--- src/rtl/axi4lite_read.sv ---
// rtl/axi4lite_read.sv - AXI4-Lite read-channel slave feeding a register-side read strobe
//
// Purpose: accepts one AXI4-Lite read at a time, issues a single-cycle
// register read strobe for in-range word addresses, waits RD_LATENCY cycles
// for the register data, then returns it on the R channel (SLVERR and zero
// data for out-of-range words).
//
// Ports:
//   clk, reset              clock, synchronous active-high reset
//   axi_araddr/arprot/      AXI read address channel (arprot ignored)
//   arvalid/arready
//   axi_rdata/rresp/        AXI read data channel
//   rvalid/rready
//   rd_addr, rd_valid       register-side word index and read strobe
//   rd_data                 register-side read data
//   busy                    high whenever a read is in flight

module axi4lite_read #(
    parameter int ADDR_WIDTH = 40,
    parameter int DATA_WIDTH = 32,
    parameter int RD_LATENCY = 1,
    parameter int WORD_LIMIT = 128
) (
    input  logic                  clk,
    input  logic                  reset,
    input  logic [ADDR_WIDTH-1:0] axi_araddr,
    input  logic [2:0]            axi_arprot,
    input  logic                  axi_arvalid,
    output logic                  axi_arready,
    output logic [DATA_WIDTH-1:0] axi_rdata,
    output logic [1:0]            axi_rresp,
    output logic                  axi_rvalid,
    input  logic                  axi_rready,
    output logic [ADDR_WIDTH-3:0] rd_addr,
    output logic                  rd_valid,
    input  logic [DATA_WIDTH-1:0] rd_data,
    output logic                  busy
);

    localparam int WA_W  = ADDR_WIDTH - 2;
    localparam int CNT_W = (RD_LATENCY > 0) ? $clog2(RD_LATENCY + 1) : 1;
    localparam logic [CNT_W-1:0] CNT_LOAD = CNT_W'(RD_LATENCY);
    localparam logic [WA_W-1:0]  LIMIT    = WA_W'(WORD_LIMIT);

    localparam logic [1:0] RESP_OKAY   = 2'b00;
    localparam logic [1:0] RESP_SLVERR = 2'b10;

    typedef enum logic [1:0] {
        S_IDLE = 2'd0,
        S_WAIT = 2'd1,
        S_RESP = 2'd2
    } state_e;

    state_e state_q, state_d;

    logic [CNT_W-1:0]      cnt_q, cnt_d;
    logic [WA_W-1:0]       rd_addr_q, rd_addr_d;
    logic                  rd_valid_q, rd_valid_d;
    logic                  oor_q, oor_d;
    logic [DATA_WIDTH-1:0] rdata_q, rdata_d;
    logic [1:0]            rresp_q, rresp_d;

    logic [WA_W-1:0] word_idx;
    logic            word_in_range;
    logic            ar_hs;
    logic            r_hs;
    logic            cnt_done;

    // Protection bits and byte offset carry no meaning for word registers.
    logic unused_inputs;
    assign unused_inputs = ^{axi_arprot, axi_araddr[1:0]};

    assign word_idx      = axi_araddr[ADDR_WIDTH-1:2];
    assign word_in_range = (word_idx < LIMIT);
    assign ar_hs         = axi_arvalid && axi_arready;
    assign r_hs          = axi_rvalid && axi_rready;
    assign cnt_done      = (cnt_q == '0);

    // State register
    always_ff @(posedge clk) begin
        if (reset) begin
            state_q <= S_IDLE;
        end else begin
            state_q <= state_d;
        end
    end

    // Next-state logic
    always_comb begin
        state_d = state_q;
        case (state_q)
            S_IDLE:  if (ar_hs)    state_d = S_WAIT;
            S_WAIT:  if (cnt_done) state_d = S_RESP;
            S_RESP:  if (r_hs)     state_d = S_IDLE;
            default:               state_d = S_IDLE;
        endcase
    end

    // FSM outputs. arready is masked by reset so it stays low while reset is
    // held and rises in the very first cycle reset is low.
    always_comb begin
        axi_arready = (state_q == S_IDLE) && !reset;
        axi_rvalid  = (state_q == S_RESP);
        busy        = (state_q != S_IDLE);
    end

    // Datapath next-state
    always_comb begin
        cnt_d      = cnt_q;
        rd_addr_d  = rd_addr_q;
        rd_valid_d = 1'b0;
        oor_d      = oor_q;
        rdata_d    = rdata_q;
        rresp_d    = rresp_q;

        if (ar_hs) begin
            rd_addr_d  = word_idx;
            rd_valid_d = word_in_range;
            oor_d      = !word_in_range;
            cnt_d      = CNT_LOAD;
        end

        // The counter reaches zero exactly in the cycle the register side
        // presents rd_data, so the sample happens on that same edge.
        if (state_q == S_WAIT) begin
            if (cnt_done) begin
                rdata_d = oor_q ? '0 : rd_data;
                rresp_d = oor_q ? RESP_SLVERR : RESP_OKAY;
            end else begin
                cnt_d = cnt_q - CNT_W'(1);
            end
        end
    end

    // Datapath registers
    always_ff @(posedge clk) begin
        if (reset) begin
            cnt_q      <= '0;
            rd_addr_q  <= '0;
            rd_valid_q <= 1'b0;
            oor_q      <= 1'b0;
            rdata_q    <= '0;
            rresp_q    <= 2'b00;
        end else begin
            cnt_q      <= cnt_d;
            rd_addr_q  <= rd_addr_d;
            rd_valid_q <= rd_valid_d;
            oor_q      <= oor_d;
            rdata_q    <= rdata_d;
            rresp_q    <= rresp_d;
        end
    end

    assign rd_addr   = rd_addr_q;
    assign rd_valid  = rd_valid_q;
    assign axi_rdata = rdata_q;
    assign axi_rresp = rresp_q;

endmodule
--- config.mk ---
export PLATFORM = ihp-sg13g2
export DESIGN_NAME = axi4lite_read
export DESIGN_NICKNAME = d
export VERILOG_FILES = /design/src/rtl/axi4lite_read.sv
export SDC_FILE = /design/constraint.sdc
export NUM_CORES = 1
export LEC_CHECK = 0
export CORE_MARGIN = 30
export CORE_UTILIZATION = 55
export CTS_CLUSTER_DIAMETER = 100
export CTS_CLUSTER_SIZE = 6
export DETAILED_ROUTE_END_ITERATION = 8
export DONT_BUFFER_PORTS = 1
export PLACE_DENSITY = 0.74
export SLEW_MARGIN = 20
export SYNTH_ARGS = -nofsm -noshare
export SYNTH_HDL_FRONTEND = slang
export SYNTH_SLANG_ARGS = --single-unit
--- constraint.sdc ---
create_clock -name clk -period 1.7 [get_ports clk]
set_input_delay 0.17 -clock clk [delete_from_list [all_inputs] [get_ports clk]]
set_output_delay 0.17 -clock clk [all_outputs]
set_load 0.005 [all_outputs]
==> results, run 1 <==
- The run finished, with violations left.
- The checks that failed: max-fanout violations.
- Routability-driven placement finished with a final weighted congestion of about 0.57.
- The period utilization is 0.9381.
- The inserted tap cell count is 0.
- The post-synthesis cell area is 0.006494 sq mm.
- For this configuration, the core starts out at a cell density of 0.5681.
- After clock tree synthesis, the clock-pin slew on the worst setup and hold paths is approximately 0.030 ns.
- The path with the worst hold slack has its endpoint at rd_valid.
- Synthesis inferred 76 register bits.
- Across all hold checks on the routed design, the worst slack comes to 0.01896 ns.
- The critical path goes through nor2b_2 > nor2b_2 > buf_1 > buf_2 > nand3b_1 > a21oi_1 > dlygate4sd3_1.
- The die span in y is around 170 um.
- The global routing's busiest layer is Metal2.
- For this run, the number of Yosys warnings is 1.
- The first-pass detailed-route iteration total is 4.
- The number of vias per cell is 5.654.
- The share of Yosys cell area claimed by the top area cell type is 0.5733.
- The number of maximum-capacitance constraint violations is 0.
- The Metal3 routing resource usage after global routing is 0.1189.
- Setup repair after global routing left no endpoint under its margin.
- In this run the tightest slew margin relative to its limit is 0.8908.
- The library cell appearing most often on the critical path is sg13g2_nor2b_2.
- The max-fanout violation count is 1.
- The cell count after placement is between 400 and 500.
- Detailed placement finished with a half-perimeter wire length of ~12,000 um.
- For the finished layout, the period the worst path requires is 1.595 ns.
- For this run, global-route usage on Metal2 was measured as 0.2212.
- The end of the worst register-to-register path is axi_rdata[10].
- Summed over all cells, the static leakage comes to 241.2 nW.
- Of the cells placed in the final design, the portion with a size suffix greater than 1 is 0.04936.
- The latest clock arrival within the worst-skew pair is 0.33 ns.
- The clock net sink count is 76.
- After synthesis, the cell types taking the most area are sg13g2_dfrbpq_1 57%, sg13g2_nand2_1 8.3%, sg13g2_nand3b_1 6.3%.
- The CTS tree is built.
- The total wirelength of the detailed-routed design is ~18,000 um.
- The sum of routed wire segments on Metal2 is between 9000 and 10,000 um.
- The floorplan step set the die width to between 150 and 200 um.
- The final count of pins violating max slew came to 0.
- For this block, the via count after detailed routing is between 3,000 and 4,000.
- The number of global-route vias before repair is between 3,000 and 4,000.
- The beginning of the worst register-to-register path is state_q[0].
- No sink is reached through more buffers than the 2 on the longest clock path.
- On the critical path, the stage with the largest delay is an instance of sg13g2_dlygate4sd3_1.
- The synthesis-to-layout area growth is 34.12%.
- The pin count of the biggest net entering global routing is 39.
- After technology mapping, the gate count stands at 350.
- The clock tree root driver cell is sg13g2_buf_4.
- The count of buffers added on input and output ports is 0.
- The commonest cells after synthesis are 76 x sg13g2_dfrbpq_1, 74 x sg13g2_nand2_1, 40 x sg13g2_nand2b_1.
- On the final layout, the worst clock skew is slightly below 0.004 ns.
- On the worst path, the slowest cell contributes a delay of between 0.3 and 0.4 ns.
- STA classifies the critical path endpoint as a register.
- The critical hold path startpoint is axi_araddr[29].
- Overall power consumption after layout is estimated at 4.204 mW.
- In the global route stage, Metal4 resource usage came out at 0.
- The initial antenna violation count was 0.
- The worst ir drop on vdd is approximately 6.5 mV.
- The Metal4 routed wirelength is 558 um.
- The type of the most critical hold path is input port to register.
- Counting the buffers created by CTS gives 17.
- STA puts the critical path data required time at between 1.5 and 2 ns.
- The total power divided by cell area is 482.7 mW/mm^2.
- The core occupancy in the finished layout is 0.7619.
- The number of cells on the worst reg-to-reg path is 7.
- The count of nets left with antenna violations once routing finished came out at 0.
- In this run the number of H-tree levels came out at 4.
- The die covers 0.02845 sq mm.
- For this run, the number of standard cells in the final layout without fillers is around 550.
- The total routing resource utilization after global routing is 0.08211.
- Summed over all instances, the cell type with the most area after synthesis is sg13g2_dfrbpq_1.
- The final hold violation count is 0.
- The layout net count is around 620.
- In this run the post-CTS setup repair buffer count came out at 0.
- The critical path is of the register to register type.
- The element type at the critical path start is a register.
- The wire length of the first global-routing pass is 25,160 um.
- During I/O placement, the number of pins put on the boundary was roughly 160.
- The largest fanout on the critical path is 8.
- The most common cell in the synthesized netlist is sg13g2_dfrbpq_1.
- The total number of placement rows is 28.
- Data arrives at the worst endpoint at ~1.8 ns.
- The dominant synthesized flop cell is sg13g2_dfrbpq_1.
- After detailed routing, the Metal3 layer carries 7192 um of wire.
- The share of the Yosys chip area taken by registers is 0.5733.
- The count of inserted antenna diode cells is 0.
- In the final timing run, aggregate negative setup slack is 0 ns.
- The worst register-to-register path has a setup slack of ~0.11 ns.
- The mean post-synth cell area is between 15 and 20 sq um.
- The core region is approximately 0.011 sq mm.
- The top achievable clock speed is about 0.63 GHz.
- The cell depth of the worst hold path is 3.
- The detailed-route DRC error count is 0.
- Dividing the detail-routed wire length by the instance count gives between 30 and 40 um.
- In this run, the number of DRC markers left after iteration 0 of detailed routing was roughly 230.
- For the pin with the worst max-slew slack, the measured transition is approximately 0.27 ns.
- For this run the aggregate overflow at the end of global routing stands at 0.
- The number of different library cells used by synthesis comes to 23.
- The setup violation total in the final timing report is 0.
==> sequential cells by signal (all words and copies together) (netlist names) <==
signal / flops
axi_rdata: 32
axi_rresp: 1
cnt_q: 1
oor_q: 1
rd_addr: 38
rd_valid: 1
state_q: 2
==> kinds of logic (layout without fill, tap and decap cells) <==
| family | count (synthesis) | in the layout | share of synthesized area |
|---|---|---|---|
| AOI/OAI and AO/OA | 76 | 76 | 0.1062 |
| buffers and inverters | 30 | 152 | 0.08438 |
| DFF | 76 | 76 | 0.5733 |
| other | 2 | 77 | 0.002235 |
| and+or+nand+nor | 166 | 166 | 0.2339 |
==> power breakdown <==
group	internal, mW	total (mW)	switching, mW
logic	0.230	0.397	0.167
registers	2.56	2.63	0.0668
clock network	0.715	1.18	0.465
total	3.50	4.20	0.699
==> worst max path at each step <==
| stage | slack [ns] | end | from |
|---|---|---|---|
| 6_report | 0.11 | axi_rdata[10] | state_q[0] |
| 5_1_grt | 0.01 | rd_addr[5] | state_q[0] |
| 4_1_cts | 0.06 | axi_rdata[10] | state_q[0] |
| 3_5_place_dp | 0.44 | rd_addr[10] | state_q[0] |
| 3_3_place_gp | 0.50 | axi_rdata[7] | state_q[0] |
| 2_1_floorplan | 0.79 | axi_rdata[2] | state_q[0] |
==> per-layer routing <==
layer   part of all wire  vias up
Metal1                 -     1551
Metal5            0.0043        -
Metal2              0.56     1449
Metal4             0.032        7
Metal3              0.41       86
==> final cells by class <==
type | count | area, sq um
fill | 456 | 2722
timing repair buffer | 130 | 1798
clock buffer | 17 | 391.9
clock inverter | 4 | 21.77
sequential | 76 | 3723
inverter | 1 | 5.443
multi-input combinational | 242 | 2210
tie | 77 | 558.8
==> what timing repair did <==
action / CTS / global route
resized for setup: 0 / 2
hold buffers: 89 / 1
setup endpoints to repair: 0 / 5
endpoints found under the hold margin: 75 / 3
==> metrics by stage <==
step                setup WS (ns)  area [sq um]
floorplan                  0.7948          7038
global placement           0.4979          6764
detailed placement         0.4363          6764
CTS                       0.05668          8631
global route              0.01314          8709
finish                     0.1052          8709
==> critical path: cells and delay by family (launching register included) <==
| family | cells | cell delay (ns) |
|---|---|---|
| AOI/OAI and AO/OA | 1 | 0.08 |
| buffers and inverters | 3 | 0.69 |
| DFF | 1 | 0.25 |
| and+or+nand+nor | 3 | 0.46 |
==> layout by cell type, fill, tap and decap left out <==
master / count
sg13g2_nor2b_1: 1
sg13g2_buf_2: 3
sg13g2_nand2_1: 74
sg13g2_tielo: 1
sg13g2_inv_1: 5
sg13g2_buf_4: 1
sg13g2_nand3b_1: 32
sg13g2_nor3_1: 4
sg13g2_nor3_2: 1
sg13g2_nor2_1: 1
sg13g2_a21oi_1: 37
sg13g2_tiehi: 76
sg13g2_nor4_1: 7
sg13g2_dlygate4sd3_1: 90
sg13g2_and2_2: 1
sg13g2_buf_1: 35
sg13g2_nor2b_2: 2
sg13g2_or2_2: 1
sg13g2_dfrbpq_1: 76
sg13g2_buf_8: 18
sg13g2_nand4_1: 2
sg13g2_nand2b_1: 40
sg13g2_o21ai_1: 39
No activity file was read; power rests on OpenSTA's default activity.
==> inputs of run 2 (changes only) <==
Clock period 1.7 ns to 1.6 ns, I/O delays scaled along.
==> results, run 2 (same netlist as run 1, synthesis figures left out) <==
- The number of clock buffers inserted by TritonCTS is 17 (unchanged).
- The initial core utilization is 0.5681 (unchanged).
- The overflow left after global routing is 0 (unchanged).
- The wire length on Metal3 is 7115 um (-1.1%).
- The number of global-route vias before repair is 3,111 (+1.4%).
- The Metal4 demand-to-capacity share in global routing is 0.001257 (+0.001257).
- The first-pass detailed-route iteration total is 4 (unchanged).
- The post-place setup slack is 0.3642 ns (-0.07210 ns).
- The clock net sink count is 76 (unchanged).
- The combinational group share of total power is 0.093 (about the same).
- The count of input and output buffers is 0 (unchanged).
- The largest fanout on the critical path is 8 (unchanged).
- The count of cells along the worst register-to-register path is 7 (unchanged).
- The minimum setup slack in the final design was 0.07817 ns (-0.02702 ns).
- The flow ran to the end, but the final reports show violations.
- The total routing resource utilization after global routing came to 0.08063 (-0.001482).
- The sum of routed wire segments on Metal2 is 9898 um (+0.31%).
- The beginning of the worst register-to-register path is state_q[0].
- The leakage power summed over all cells came to 239.0 nW (-0.93%).
- The post-detailed-route count of antenna-violating nets is 0 (unchanged).
- The worst endpoint required time came to 1.81 ns (-0.10 ns).
- The top achievable clock speed was 0.6571 GHz (+4.8%).
- The pin count of the biggest net entering global routing came to 46 (+18%).
- The number of flip-flops in the largest register is 38 (unchanged).
- The period utilization is 0.9511 (+0.01302).
- The signal arrival time at the worst endpoint was 1.74 ns (-0.07 ns).
- The actual slew at the worst max-slew pin is 0.2554 ns (-0.01848 ns).
- The sequential cell fraction of total power came to 0.624 (about the same).
- The number of vias per cell is 5.569 (-1.5%).
- The max-fanout violation count is 1 (unchanged).
- The checks that failed: max-fanout violations.
- The CTS tree is built.
- The core occupancy in the finished layout is 0.7560 (-0.005873).
- The final weighted congestion of routability-driven global placement is 0.5649 (about the same).
- The total power divided by cell area is 517.3 mW/mm^2 (+7.2%).
- The end of the worst register-to-register path is rd_addr[1].
- STA classifies the critical path startpoint as a register.
- The worst hold path begins at reset.
- The layer flagged by global routing as most heavily used is Metal2.
- The part of the power in the clock network is 0.283 (+0.002).
- The worst setup path is of the register to register kind.
- The switching power was 0.7535 mW (+7.8%).
- The setup violation total in the final timing report came to 0 (unchanged).
- The count of inserted antenna diode cells is 0 (unchanged).
- The inserted tap cell count is 0 (unchanged).
- The latest clock arrival within the worst-skew pair is 0.33 ns (about the same).
- Setup repair after global routing could not meet its margin everywhere.
- The worst clock skew is 0.008468 ns (+0.004613 ns).
- The level count of the clock H-tree was 4 (unchanged).
- The total I/O pin count was 155 (unchanged).
- The worst setup path is captured at a register.
- The worst-case register-to-register setup slack is 0.08 ns (-0.03 ns).
- The end point of the most critical hold path is rd_valid.
- The time the worst path needs with I/O delays and setup was 1.522 ns (-0.07298 ns).
- The total via count after detailed routing is 3,024 (-2.2%).
- The cell depth of the worst hold path is 3 (unchanged).
- The number of maximum-capacitance constraint violations was 0 (unchanged).
- The Metal2 track demand over resource in global routing came to 0.2126 (-0.008641).
- The number of violations reported at the end of detailed-routing iteration 0 came to 141 (-39%).
- The die footprint is 0.02845 sq mm (unchanged).
- The final setup TNS came to 0 ns (unchanged).
- The tree is rooted in a sg13g2_buf_4.
- The maximum buffer depth of the clock tree was 2 (unchanged).
- The internal power component is 3.717 mW (+6.0%).
- The die span in y is 168.7 um (unchanged).
- The final routed wire length divided by cell count is 31.88 um (-1.5%).
- The Metal3 routing resource usage after global routing came to 0.1194 (+0.0004883).
- In the layout the commonest cells are 88 x sg13g2_dlygate4sd3_1, 76 x sg13g2_dfrbpq_1, 76 x sg13g2_tiehi.
- The type of the most critical hold path is input port to register.
- The final count of pins violating max slew is 0 (unchanged).
- The width of the die was 168.7 um (unchanged).
- The total number of placement rows is 28 (unchanged).
- The net switching fraction of the power is 0.1686 (+0.002302).
- Compared with the post-synthesis result, the final layout area differs by 33.08%.
- Leaving out fill and tap cells, the most frequent cell in the layout is sg13g2_dlygate4sd3_1.
- The clock transition at the register clock pins on the worst setup and hold paths after CTS is 0.03 ns (about the same).
- The initial antenna violation count was 0 (unchanged).
- The detailed-route DRC error count is 0 (unchanged).
- The tightest slew margin relative to the limit is 0.8982 (+0.007369).
- The fraction of final layout cells sized beyond drive strength 1 came to 0.05341 (+0.004047).
- The final hold violation count is 0 (unchanged).
- The half-perimeter wire length after detailed placement came to 11,730 um (+0.59%).
- The wire length of the first global-routing pass is 24,740 um (-1.7%).
- The total wirelength of the detailed-routed design is 17,310 um (-2.2%).
- The placeable core region came to 0.01143 sq mm (unchanged).
- The Metal4 routed wirelength is 294 um (-47%).
- The filler cell count is 475 (+4.2%).
- The layout net count is 620 (-0.64%).
- The worst ir drop on vdd was 6.755 mV (+4.7%).
run 2: changes by cell type in the layout (fill, tap and decap cells not counted):
| cell | previous run | this run |
|---|---|---|
| sg13g2_buf_4 | 1 | 2 |
| sg13g2_buf_8 | 18 | 16 |
| sg13g2_buf_2 | 3 | 6 |
| sg13g2_dlygate4sd3_1 | 90 | 88 |
| sg13g2_buf_1 | 35 | 31 |
run 2: critical path: stages, from the launching register on:
cell,delay (ns)
sg13g2_dfrbpq_1,0.23
sg13g2_nor3_2,0.19
sg13g2_and2_2,0.17
sg13g2_buf_2,0.13
sg13g2_buf_1,0.13
sg13g2_nand2_1,0.09
sg13g2_o21ai_1,0.07
sg13g2_dlygate4sd3_1,0.41
run 2: final cells by class:
cell class / count / area, sq um / area share
Timing Repair Buffer: 126 / 1731 / 0.2003
Inverter: 1 / 5.443 / 0.0006299
Clock buffer: 17 / 391.9 / 0.04535
Sequential cell: 76 / 3723 / 0.4308
Clock inverter: 4 / 21.77 / 0.002519
Tie cell: 77 / 558.8 / 0.06467
Multi-Input combinational cell: 242 / 2210 / 0.2557
run 2: worst max path at each step:
stage,start,endpoint,slack (ns),depth (start not counted)
finish,state_q[0],rd_addr[1],0.08,7
CTS,state_q[1],rd_addr[3],0.03,6
global route,state_q[0],rd_addr[1],-0.03,7
detailed placement,state_q[0],rd_addr[14],0.36,6
floorplan,state_q[0],axi_rdata[2],0.69,6
global placement,state_q[0],rd_addr[5],0.41,6
run 2: power groups by stage:
stage | registers [mW] | clock network (mW) | logic, mW
floorplan | 2.78 | 0 | 0.262
global placement | 2.82 | 0 | 0.220
detailed placement | 2.82 | 0 | 0.227
CTS | 2.80 | 1.28 | 0.391
global route | 2.80 | 1.36 | 0.451
finish | 2.79 | 1.27 | 0.414
run 2: per-layer routing:
metal   up-vias  share of wire
Metal2     1415           0.57
Metal3       64           0.41
Metal4        2          0.017
Metal5        -              0
Metal1     1543              -
run 2: timing repair:
item	4_1_cts	5_1_grt
endpoints found under the hold margin	75	0
hold buffers	88	0
resized for setup	0	9
setup buffers	0	0
endpoints found under the setup margin	0	10
run 2: per-stage QoR:
stage,hold WS (ns),total power [mW],std cells,cell area (sq um)
3_5_place_dp,0.2604,3.048,425,6706
6_report,0.01227,4.471,543,8642
4_1_cts,0.003574,4.470,534,8557
3_3_place_gp,0.2544,3.038,425,6706
2_1_floorplan,0.2556,3.044,425,7038
5_1_grt,0.006768,4.613,543,8642
==> inputs of run 3 (changes only) <==
Settings changed: GPL_TIMING_DRIVEN from default to 0.
==> results, run 3 (same netlist as run 1, synthesis figures left out) <==
- The final count of pins violating max slew is 0 (unchanged).
- The minimum setup slack in the final design came to 0.07824 ns (+0.00007230 ns).
- The type of the most critical hold path is input port to register.
- The inserted tap cell count was 0 (unchanged).
- The final routed wire length divided by cell count came to 31.70 um (-0.57%).
- The worst-path cell with the longest stage delay is sg13g2_dlygate4sd3_1.
- The worst ir drop on vdd came to 6.032 mV (-11%).
- The clock net sink count was 76 (unchanged).
- The number of violations reported at the end of detailed-routing iteration 0 came to 179 (+27%).
- The Metal3 routing resource usage after global routing came to 0.1250 (+0.005615).
- The placeable core region came to 0.01143 sq mm (unchanged).
- The area of the multi-input gates was 0.002212 sq mm (about the same).
- The setup violation total in the final timing report is 0 (unchanged).
- The total wirelength of the detailed-routed design is 17,270 um (-0.20%).
- The tightest slew margin relative to the limit is 0.9067 (+0.008558).
- The number of flip-flops in the largest register came to 38 (unchanged).
- The final setup TNS is 0 ns (unchanged).
- The total routing resource utilization after global routing came to 0.08222 (+0.001586).
- The initial antenna violation count is 0 (unchanged).
- The first-pass detailed-route iteration total is 4 (unchanged).
- The clock transition at the register clock pins on the worst setup and hold paths after CTS is 0.03 ns (about the same).
- The layout net count is 622 (+0.32%).
- The cell that appears most often on the critical path is sg13g2_dlygate4sd3_1.
- Setup repair after global routing left no endpoint under its margin.
- The final weighted congestion of routability-driven global placement is 0.5668 (+0.34%).
- The core occupancy in the finished layout is 0.7738 (+0.01778).
- The type of element capturing the critical path is a register.
- The filler cell count was 450 (-5.3%).
- The leakage power summed over all cells is 236.9 nW (-0.85%).
- The post-detailed-route count of antenna-violating nets was 0 (unchanged).
- The sequential cell fraction of total power is 0.620 (-0.004).
- The Metal4 demand-to-capacity share in global routing came to 0 (-0.001257).
- The clock tree root driver cell is sg13g2_buf_4.
- The total I/O pin count is 155 (unchanged).
- The CTS tree is built.
- The count of input and output buffers came to 0 (unchanged).
- The largest fanout on the critical path was 6 (-2).
- The run finished, with violations left.
- The total power divided by cell area is 508.9 mW/mm^2 (-1.6%).
- The startpoint identified for the worst hold timing path is reset.
- The Metal2 track demand over resource in global routing was 0.2138 (+0.001257).
- The maximum buffer depth of the clock tree is 2 (unchanged).
- The worst endpoint required time is 1.81 ns (about the same).
- The synthesis-to-layout area growth is 36.21%.
- The wire length of the first global-routing pass is 25,190 um (+1.8%).
- In the layout the commonest cells are 76 x sg13g2_dfrbpq_1, 76 x sg13g2_tiehi, 74 x sg13g2_dlygate4sd3_1.
- The buffers inserted during post-CTS setup optimization is 0 (unchanged).
- The worst-case register-to-register setup slack is 0.08 ns (about the same).
- After global routing, the most crowded layer is Metal2.
- The total number of placement rows is 28 (unchanged).
- The switching power is 0.7531 mW (about the same).
- The signal arrival time at the worst endpoint is 1.73 ns (about the same).
- The beginning of the worst register-to-register path is state_q[0].
- The checks that failed: max-fanout violations.
- The net switching fraction of the power is 0.1673 (-0.001243).
- The count of inserted antenna diode cells is 0 (unchanged).
- The area taken by flip-flops and latches came to 0.003723 sq mm (unchanged).
- The time the worst path needs with I/O delays and setup is 1.522 ns (-0.00007230 ns).
- The internal power component is 3.748 mW (+0.83%).
- The width of the die was 168.7 um (unchanged).
- The overflow left after global routing came to 0 (unchanged).
- The detailed-route DRC error count is 0 (unchanged).
- The final-layout worst hold slack is 0.05452 ns (+0.04225 ns).
- The worst clock skew is 0.001498 ns (-0.006970 ns).
- The post-place setup slack is 0.1120 ns (-0.2523 ns).
- The combinational group share of total power was 0.102 (+0.009).
- The number of maximum-capacitance constraint violations is 0 (unchanged).
- The number of clock buffers inserted by TritonCTS is 17 (unchanged).
- The signal on the critical path passes through nor3_2 > nand2_2 > dlygate4sd3_1 > nor3_1 > dlygate4sd3_1.
- The most critical setup path has its startpoint at state_q[0].
- The total via count after detailed routing is 3,014 (-0.33%).
- The period utilization came to 0.9511 (about the same).
- The part of the power in the clock network was 0.278 (-0.005).
- The initial core utilization is 0.5681 (unchanged).
- The top achievable clock speed is 0.6571 GHz (about the same).
- The die footprint is 0.02845 sq mm (unchanged).
- The number of global-route vias before repair is 3,181 (+2.3%).
- The die span in y is 168.7 um (unchanged).
- The number of vias per cell was 5.530 (-0.70%).
- The half-perimeter wire length after detailed placement is 12,810 um (+9.3%).
- The actual slew at the worst max-slew pin is 0.2339 ns (-0.02146 ns).
- The final hold violation count is 0 (unchanged).
- The type of the setup path with the least slack is register to register.
- The max-fanout violation count came to 1 (unchanged).
- The latest clock arrival within the worst-skew pair is 0.33 ns (about the same).
- The pin count of the biggest net entering global routing is 17 (-63%).
- The stage delay of the slowest cell on the critical path is 0.40 ns (about the same).
- The fraction of final layout cells sized beyond drive strength 1 is 0.08073 (+0.02733).
- The level count of the clock H-tree is 4 (unchanged).
- The element type at the critical path start is a register.
## run 3: layout make-up
class | instances | area share
tie | 77 | 0.06318
multi-input combinational | 242 | 0.2501
clock inverter | 4 | 0.002462
timing repair buffer | 99 | 0.1571
sequential | 76 | 0.4209
inverter | 1 | 0.0006154
clock buffer | 17 | 0.04431
buffer | 29 | 0.06133
## run 3: critical path, delay by kind of cell, from the launching register on
| kind | cells | cell delay (ns) |
|---|---|---|
| buffers and inverters | 2 | 0.80 |
| and+or+nand+nor | 3 | 0.39 |
| DFF | 1 | 0.22 |
## run 3: power groups by stage
stage               Sequential [mW]  Combinational (mW)  Clock, mW
finish                         2.79               0.459       1.25
global route                   2.80               0.498       1.34
CTS                            2.79               0.447       1.28
detailed placement             2.82               0.329          0
global placement               2.82               0.302          0
floorplan                      2.78               0.262          0
## run 3: what timing repair did
action	CTS	global route
endpoints found under the setup margin	0	1
gates resized for setup	0	1
endpoints found under the hold margin	74	0
hold buffers	74	0
## run 3: final timing paths
path,to,depth (start not counted)
worst min-delay path,rd_addr[2],3
worst max register to register,rd_valid,5
worst max-delay path,rd_valid,5
worst min register to register,axi_rdata[18],2
## run 3: through the flow
| step | power (mW) | cell area [sq um] | cells |
|---|---|---|---|
| floorplan | 3.044 | 7038 | 425 |
| CTS | 4.520 | 8842 | 545 |
| detailed placement | 3.150 | 7220 | 450 |
| finish | 4.501 | 8845 | 545 |
| global route | 4.638 | 8845 | 545 |
| global placement | 3.120 | 7038 | 425 |
## run 3: per-layer routing
layer	part of all wire	wire length [um]
Metal5	0.00035	6
Metal2	0.56	9667
Metal3	0.43	7345
Metal4	0.015	255
